[config.mk]
export PLATFORM = asap7
export DESIGN_NAME = gf2m_acb_core
export DESIGN_NICKNAME = d
export VERILOG_FILES = /design/src/rtl/gf2m_pkg.sv /design/src/rtl/gf2m_digit_step.sv /design/src/rtl/gf2m_acb_core.sv
export SDC_FILE = /design/constraint.sdc
export NUM_CORES = 2
export LEC_CHECK = 0
export BUFFER_PORTS_ARGS = -buffer_cell BUFx2_ASAP7_75t_R
export CAP_MARGIN = 0
export CORE_UTILIZATION = 35
export CORNER = TC
export CTS_BUF_LIST = BUFx2_ASAP7_75t_R
export CTS_CLUSTER_DIAMETER = 10
export CTS_CLUSTER_SIZE = 25
export DETAILED_ROUTE_END_ITERATION = 7
export HOLD_SLACK_MARGIN = 6.0
export PLACE_DENSITY_LB_ADDON = 0.15
export SETUP_SLACK_MARGIN = 40.0
export SYNTH_ARGS = -nofsm -noshare
export SYNTH_HDL_FRONTEND = slang
export SYNTH_HIERARCHICAL = 1
export SYNTH_MINIMUM_KEEP_SIZE = 0
export SYNTH_SLANG_ARGS = --single-unit
[constraint.sdc]
# times in ps, capacitances in fF
create_clock -name clk -period 870 [get_ports clk]
set_input_delay 87 -clock clk [delete_from_list [all_inputs] [get_ports clk]]
set_output_delay 87 -clock clk [all_outputs]
set_load 5 [all_outputs]
[src/rtl/gf2m_pkg.sv]
// ----------------------------------------------------------------------------
// gf2m_pkg
// Shared definitions for the GF(2^163) digit-serial multiplier core.
//   GF_M         field degree (163)
//   SQ_W         width of an unreduced square (2*GF_M-1)
//   F_POLY       reduction polynomial x^163 + x^7 + x^6 + x^3 + 1, bit i = x^i
//   acb_state_e  FSM state encoding of gf2m_acb_core
//   digit_legal  returns 1 for supported digit widths (1,2,4,8,16,32)
//   gf2m_sqr     combinational squarer (bit spread + reduction), used only when
//                the core is built with ACB_FAST_SQR_EN
// ----------------------------------------------------------------------------
package gf2m_pkg;

  localparam int GF_M = 163;
  localparam int SQ_W = 2 * GF_M - 1;

  // x^163 + x^7 + x^6 + x^3 + 1
  localparam logic [GF_M:0] F_POLY = {1'b1, 155'd0, 8'hC9};

  typedef enum logic [2:0] {
    ST_IDLE     = 3'd0,
    ST_SQR      = 3'd1,
    ST_MUL      = 3'd2,
    ST_DONE     = 3'd3,
    ST_WAIT_LOW = 3'd4
  } acb_state_e;

  function automatic logic digit_legal(input int d);
    logic ok;
    case (d)
      1, 2, 4, 8, 16, 32: ok = 1'b1;
      default:            ok = 1'b0;
    endcase
    return ok;
  endfunction

  // Squaring in GF(2^m) is linear: spread bits to even positions, then reduce.
  // Reduction runs top-down so bits folded back above GF_M-1 are caught later.
  function automatic logic [GF_M-1:0] gf2m_sqr(input logic [GF_M-1:0] b);
    logic [SQ_W-1:0] s;
    s = '0;
    for (int i = 0; i < GF_M; i++) begin
      s[2*i] = b[i];
    end
    for (int k = SQ_W - 1; k >= GF_M; k--) begin
      s = s ^ ((SQ_W'(F_POLY) << (k - GF_M)) & {SQ_W{s[k]}});
    end
    return s[GF_M-1:0];
  endfunction

endpackage

[src/rtl/gf2m_digit_step.sv]
// ----------------------------------------------------------------------------
// gf2m_digit_step
// One combinational MSB-first Horner step of a digit-serial GF(2^m) multiply:
//   acc_o = (acc_i * x^DIGIT + a_i * digit_i) mod F_POLY
// Inputs are assumed fully reduced (degree < M); the output is fully reduced.
// Ports:
//   acc_i    [M-1:0]      running accumulator
//   a_i      [M-1:0]      multiplicand
//   digit_i  [DIGIT-1:0]  current multiplier digit
//   acc_o    [M-1:0]      reduced next accumulator
// ----------------------------------------------------------------------------
module gf2m_digit_step
  import gf2m_pkg::*;
#(
  parameter int M     = GF_M,
  parameter int DIGIT = 8
) (
  input  logic [M-1:0]     acc_i,
  input  logic [M-1:0]     a_i,
  input  logic [DIGIT-1:0] digit_i,
  output logic [M-1:0]     acc_o
);

  localparam int W = M + DIGIT;
  localparam logic [W-1:0] POLY_EXT = W'(F_POLY);

  logic [W-1:0] prod_s;

  // Shift-accumulate the partial product, then fold the DIGIT overflow bits.
  always_comb begin
    prod_s = W'(acc_i) << DIGIT;
    for (int j = 0; j < DIGIT; j++) begin
      prod_s = prod_s ^ ((W'(a_i) << j) & {W{digit_i[j]}});
    end
    // Folded terms land at most DIGIT-1+7 above bit 0, always below M, so one
    // top-down pass leaves the result fully reduced.
    for (int k = W - 1; k >= M; k--) begin
      prod_s = prod_s ^ ((POLY_EXT << (k - M)) & {W{prod_s[k]}});
    end
  end

  assign acc_o = prod_s[M-1:0];

endmodule

[src/rtl/gf2m_acb_core.sv]
// ----------------------------------------------------------------------------
// gf2m_acb_core
// Digit-serial GF(2^163) multiplier responder, f(x) = x^163+x^7+x^6+x^3+1.
//   configuration = 0 : C = A*B   mod f   (latency N+1 cycles)
//   configuration = 1 : C = A*B^2 mod f   (latency 2N+1, or N+2 with
//                                          ACB_FAST_SQR_EN defined)
// Optional build macro: ACB_FAST_SQR_EN -- square B in one cycle with a
// combinational squarer instead of N digit-serial cycles.
// Ports:
//   clk            clock, rising edge
//   rst_n          asynchronous active-low reset
//   enable         level request; operands are latched on the first cycle
//   A, B [M-1:0]   operands, polynomial basis (bit i = coeff of x^i)
//   configuration  0: A*B, 1: A*B^2
//   done           one-cycle pulse; C is valid in the same cycle
//   C    [M-1:0]   result register, held until the next completed operation
// Dropping enable during SQR/MUL aborts without done and leaves C unchanged.
// After done the core waits for enable low before accepting a new request.
// ----------------------------------------------------------------------------
module gf2m_acb_core
  import gf2m_pkg::*;
#(
  parameter int M     = GF_M,
  parameter int DIGIT = 8
) (
  input  logic         clk,
  input  logic         rst_n,
  input  logic         enable,
  input  logic [M-1:0] A,
  input  logic [M-1:0] B,
  input  logic         configuration,
  output logic         done,
  output logic [M-1:0] C
);

  localparam int N  = (M + DIGIT - 1) / DIGIT;  // digit steps per pass
  localparam int PW = N * DIGIT;                // zero-padded multiplier width
  localparam int CW = (N > 1) ? $clog2(N) : 1;

  if (M != GF_M) begin : g_bad_m
    $error("gf2m_acb_core: M must be 163");
  end
  if (!digit_legal(DIGIT)) begin : g_bad_digit
    $error("gf2m_acb_core: DIGIT must be one of 1,2,4,8,16,32");
  end

  acb_state_e    state_q, state_d;
  logic [M-1:0]  acc_q, acc_d;
  logic [CW-1:0] cnt_q, cnt_d;
  logic [M-1:0]  opa_q, opa_d;
  logic [M-1:0]  opb_q, opb_d;
  logic [PW-1:0] sh_q, sh_d;   // multiplier digits, consumed MSB-first
  logic [M-1:0]  c_q, c_d;
  logic          done_q, done_d;

  logic [M-1:0]     a_sel_s;
  logic [DIGIT-1:0] digit_s;
  logic [M-1:0]     step_s;

  // SQR multiplies B by itself; MUL multiplies A by the (possibly squared) B.
  assign a_sel_s = (state_q == ST_SQR) ? opb_q : opa_q;
  assign digit_s = sh_q[PW-1 -: DIGIT];

  gf2m_digit_step #(
    .M     (M),
    .DIGIT (DIGIT)
  ) u_step (
    .acc_i   (acc_q),
    .a_i     (a_sel_s),
    .digit_i (digit_s),
    .acc_o   (step_s)
  );

`ifdef ACB_FAST_SQR_EN
  logic [M-1:0] sq_s;
  assign sq_s = gf2m_sqr(opb_q);
`endif

  // Next-state and datapath update logic.
  always_comb begin
    state_d = state_q;
    acc_d   = acc_q;
    cnt_d   = cnt_q;
    opa_d   = opa_q;
    opb_d   = opb_q;
    sh_d    = sh_q;
    c_d     = c_q;
    case (state_q)
      ST_IDLE: begin
        if (enable) begin
          opa_d   = A;
          opb_d   = B;
          sh_d    = PW'(B);
          acc_d   = '0;
          cnt_d   = '0;
          state_d = configuration ? ST_SQR : ST_MUL;
        end else begin
          state_d = ST_IDLE;
        end
      end
      ST_SQR: begin
        if (!enable) begin
          state_d = ST_IDLE;
`ifdef ACB_FAST_SQR_EN
        end else begin
          sh_d    = PW'(sq_s);
          acc_d   = '0;
          cnt_d   = '0;
          state_d = ST_MUL;
        end
`else
        end else if (cnt_q == CW'(N - 1)) begin
          // B^2 becomes the multiplier for the following MUL pass.
          sh_d    = PW'(step_s);
          acc_d   = '0;
          cnt_d   = '0;
          state_d = ST_MUL;
        end else begin
          acc_d   = step_s;
          sh_d    = sh_q << DIGIT;
          cnt_d   = cnt_q + CW'(1);
        end
`endif
      end
      ST_MUL: begin
        if (!enable) begin
          state_d = ST_IDLE;
        end else if (cnt_q == CW'(N - 1)) begin
          acc_d   = step_s;
          c_d     = step_s;
          state_d = ST_DONE;
        end else begin
          acc_d   = step_s;
          sh_d    = sh_q << DIGIT;
          cnt_d   = cnt_q + CW'(1);
        end
      end
      ST_DONE: begin
        state_d = enable ? ST_WAIT_LOW : ST_IDLE;
      end
      ST_WAIT_LOW: begin
        state_d = enable ? ST_WAIT_LOW : ST_IDLE;
      end
      default: begin
        state_d = ST_IDLE;
      end
    endcase
    done_d = (state_d == ST_DONE);
  end

  // State, datapath and output registers.
  always_ff @(posedge clk or negedge rst_n) begin
    if (!rst_n) begin
      state_q <= ST_IDLE;
      acc_q   <= '0;
      cnt_q   <= '0;
      opa_q   <= '0;
      opb_q   <= '0;
      sh_q    <= '0;
      c_q     <= '0;
      done_q  <= 1'b0;
    end else begin
      state_q <= state_d;
      acc_q   <= acc_d;
      cnt_q   <= cnt_d;
      opa_q   <= opa_d;
      opb_q   <= opb_d;
      sh_q    <= sh_d;
      c_q     <= c_d;
      done_q  <= done_d;
    end
  end

  assign done = done_q;
  assign C    = c_q;

endmodule
==> run_results.csv <==
group,metric,value,unit
clock_tree,numCtsBuffers,75,
timing,fmax,1.39,GHz
finish,drive_above_1_share,51.5,%
finish,finalNetCount,9794,
timing,report.final.slew_viol_count,21,
yosys,synthAdderAreaFrac,0,%
yosys,yosysUniqueCellTypes,34,
yosys,synth_xor_area_share,23.9,%
finish,syn_to_final_growth,23.6,%
yosys,synth-compound-area-share,14.0,%
die,coreArea,2630,µm²
placed_design,dp_hpwl,18.1,mm
timing,worst_slack,151,ps
drt,vias_per_cell,7.01,
yosys,yosysMostFrequentCell,"AND2x2",
yosys,async_flop_share,100,%
drt,num_vias,70804,
die,rows,190,
yosys,syn_area,925,µm²
die,dieHeight,53.4,µm
drt,ant_nets,0,
die,ios,494,
timing,fin_worst_skew,24.2,ps
critical_path,cp.arrival,846,ps
yosys,yosysTopAreaCellShare,34.0,%
yosys,syn_area_per_cell,0.141,µm²
drt,drc,0,
finish,finish.utilization,43.4,%
clock_tree,insertion_delay,162,ps
critical_path,path_max_fanout,69,
drt,drtIter0Drc,1468,
outcome,violations,"slew limit",
timing,worst_pin_slew,352,ps
yosys,yosysSeqAreaShare,34.0,%
yosys,yosysTopAreaCell,"DFFASRHQNx1",
timing,fin_crit,719,ps
critical_path,crit_required,997,ps
power,p_leak,0.882,µW
yosys,synth_commonest_cells,"AND2x2 (1297), DFFASRHQNx1 (829), XNOR2x2 (764)",
critical_path,endpoint_kind,"flip-flop",
critical_path,slowest_delay,114,ps
timing,slew_headroom,-10.0,%
clock_tree,cts_max_level,3,
drt,firstDrtPassIters,6,
job,drv_cap,0,
timing,setup_violations,0,
timing,fin_tns_setup,0,ps
global_route,grt_pass1_wl,40.3,mm
placed_design,gp_congestion,0.571,
die,start_util,35.1,%
timing,rsz0062_at_grt,"false",
global_route,grt_max_degree,134,
critical_path,crit_path_top_delay_cell,"AND2x2",
placed_design,io_buffers,493,
yosys,synth_top_flop_cell,"DFFASRHQNx1",
worst_hold_path,min_path_type,"in2reg",
timing,post-route-period-util,82.7,%
clock_tree,path_clk_slew,63,ps
global_route,grt_pass1_vias,62766,
global_route,grt_overflow_total,0,
finish,stdcell_count,10098,
critical_path,start_kind,"flip-flop",
critical_path,worstPathCellList,"INVx1, AND2x2, BUFx10, AND3x1, AOI21x1, AND2x2, XNOR2x2, XNOR2x1, XNOR2x1, XNOR2x1, AO32x1, AO221x1",
die,fp.dieArea,2850,µm²
clock_tree,cts_tree,"built",
drt,wl_per_cell,2.80,µm
clock_tree,cts_sinks,829,
die,die_w,53.4,µm
drt,finalWirelength,28.3,mm
critical_path,setup.worst_path.class,"reg2reg",
placed_design,pre_cts_slack,205,ps
power,powerDensity,6120,nW/µm²
placed_design,dp.cells,7936,
critical_path,path_common_cell,"XNOR2x1",
outcome,status,"finished with violations",
yosys,synth_area_leaders,"DFFASRHQNx1 (34%), XNOR2x2 (13%), AND2x2 (12%)",
finish,antenna_cells,0,
yosys,syn_inst,6548,
clock_tree,clockBufferDepth,3,
yosys,ys_ff_latch,829,
yosys,synth_simple_gate_area_share,20.3,%
clock_tree,root_buffer,"BUFx2",
power,peakVddDrop,2.42,mV
yosys,yosysWarnings,33,
global_route,grt.total_usage,11.5,%
yosys,synth_comb_area_leader,"XOR/XNOR gates",
timing,finalHoldViolCount,0,
per-stage QoR:
stage	area, µm²	total power (µW)	hold slack (ps)
global placement	974	6060	58.8
floorplan	961	5410	55.5
detailed placement	974	6070	59.4
global route	1140	7260	6.21
CTS	1110	6980	-39.3
finish	1140	7000	36.7
cell usage in the layout (no fill, tap or decap), drive strengths merged:
master	count
AND2	1300
AND3	168
AND4	1
AND5	1
AO21	495
AO22	164
AO221	164
AO32	156
AOI21	164
BUF	2681
CKINVDC	31
DFFASRHQN	829
INV	527
NAND2	328
NAND3	1
NOR2	335
OA21	10
OA211	4
OAI21	2
OAI22	5
OR2	1
OR3	2
OR5	1
TIEHI	829
XNOR2	1323
XOR2	4
per-layer routing:
metal | GRT usage [%] | vias to the layer above | wire length (µm) | part of all wire (%)
M6 | 0 | 0 | 0 | 0
M5 | 2.21 | 0 | 856 | 3.0
M3 | 23.7 | 4129 | 13900 | 49
M1 | - | 24965 | - | -
M7 | 0 | - | 0 | 0
M4 | 2.41 | 549 | 2340 | 8.3
M2 | 27.9 | 41161 | 11200 | 39
worst max-delay path: cells and delay by family (launching register included):
kind            cells  cell delay, ps
xor+xnor            4             113
simple gates        3             199
compound gates      3              89
buf+inv             2             104
flops               1             103
cell families (layout without fill, tap and decap cells):
| logic type | count (synthesis) | in the layout |
|---|---|---|
| flops | 829 | 829 |
| other cells | 1 | 829 |
| compound gates | 1164 | 1164 |
| simple gates | 2138 | 2138 |
| buf+inv | 1089 | 3239 |
| xor+xnor | 1327 | 1327 |
power breakdown:
| group | leakage (µW) | total (µW) | internal, µW | switching, µW |
|---|---|---|---|---|
| clock | 0.0174 | 698 | 168 | 530 |
| sequential | 0.133 | 1490 | 1320 | 176 |
| combinational | 0.731 | 4800 | 2340 | 2460 |
| total | 0.882 | 7000 | 3820 | 3170 |
layout make-up:
cell class	count	area, µm²
tie cells	829	36.3
clock buffers	81	5.90
clock inverters	58	14.3
fillers	13271	1490
well taps	572	16.7
inverters	500	22.3
multi-input cells	4629	538
repair buffers	2600	195
flip-flops and latches	829	314
what timing repair did:
item | 4_1_cts | 5_1_grt
hold buffers | 1617 | 403
setup buffers | 0 | 0
endpoints found under the hold margin | 669 | 192
state kept, by name, summed over array words and instances (netlist names):
| register | cells |
|---|---|
| done | 1 |
| opa_q | 163 |
| sh_q | 168 |
| state_q | 3 |
| cnt_q | 5 |
| opb_q | 163 |
| C | 163 |
| acc_q | 163 |
path summary, 6_finish.rpt:
kind                       startpoint   endpoint  slack (ps)  cells after the start
max                        state_q[0]   sh_q[57]         151                     12
min                              B[9]   opb_q[9]          37                      7
max reg2reg                state_q[0]   sh_q[57]         151                     12
min reg2reg                  sh_q[30]   sh_q[38]          55                      2
max in group asynchronous       rst_n  sh_q[142]         548                     10
min in group asynchronous       rst_n  acc_q[47]          46                      7
Power figures use the tool's default switching activity.
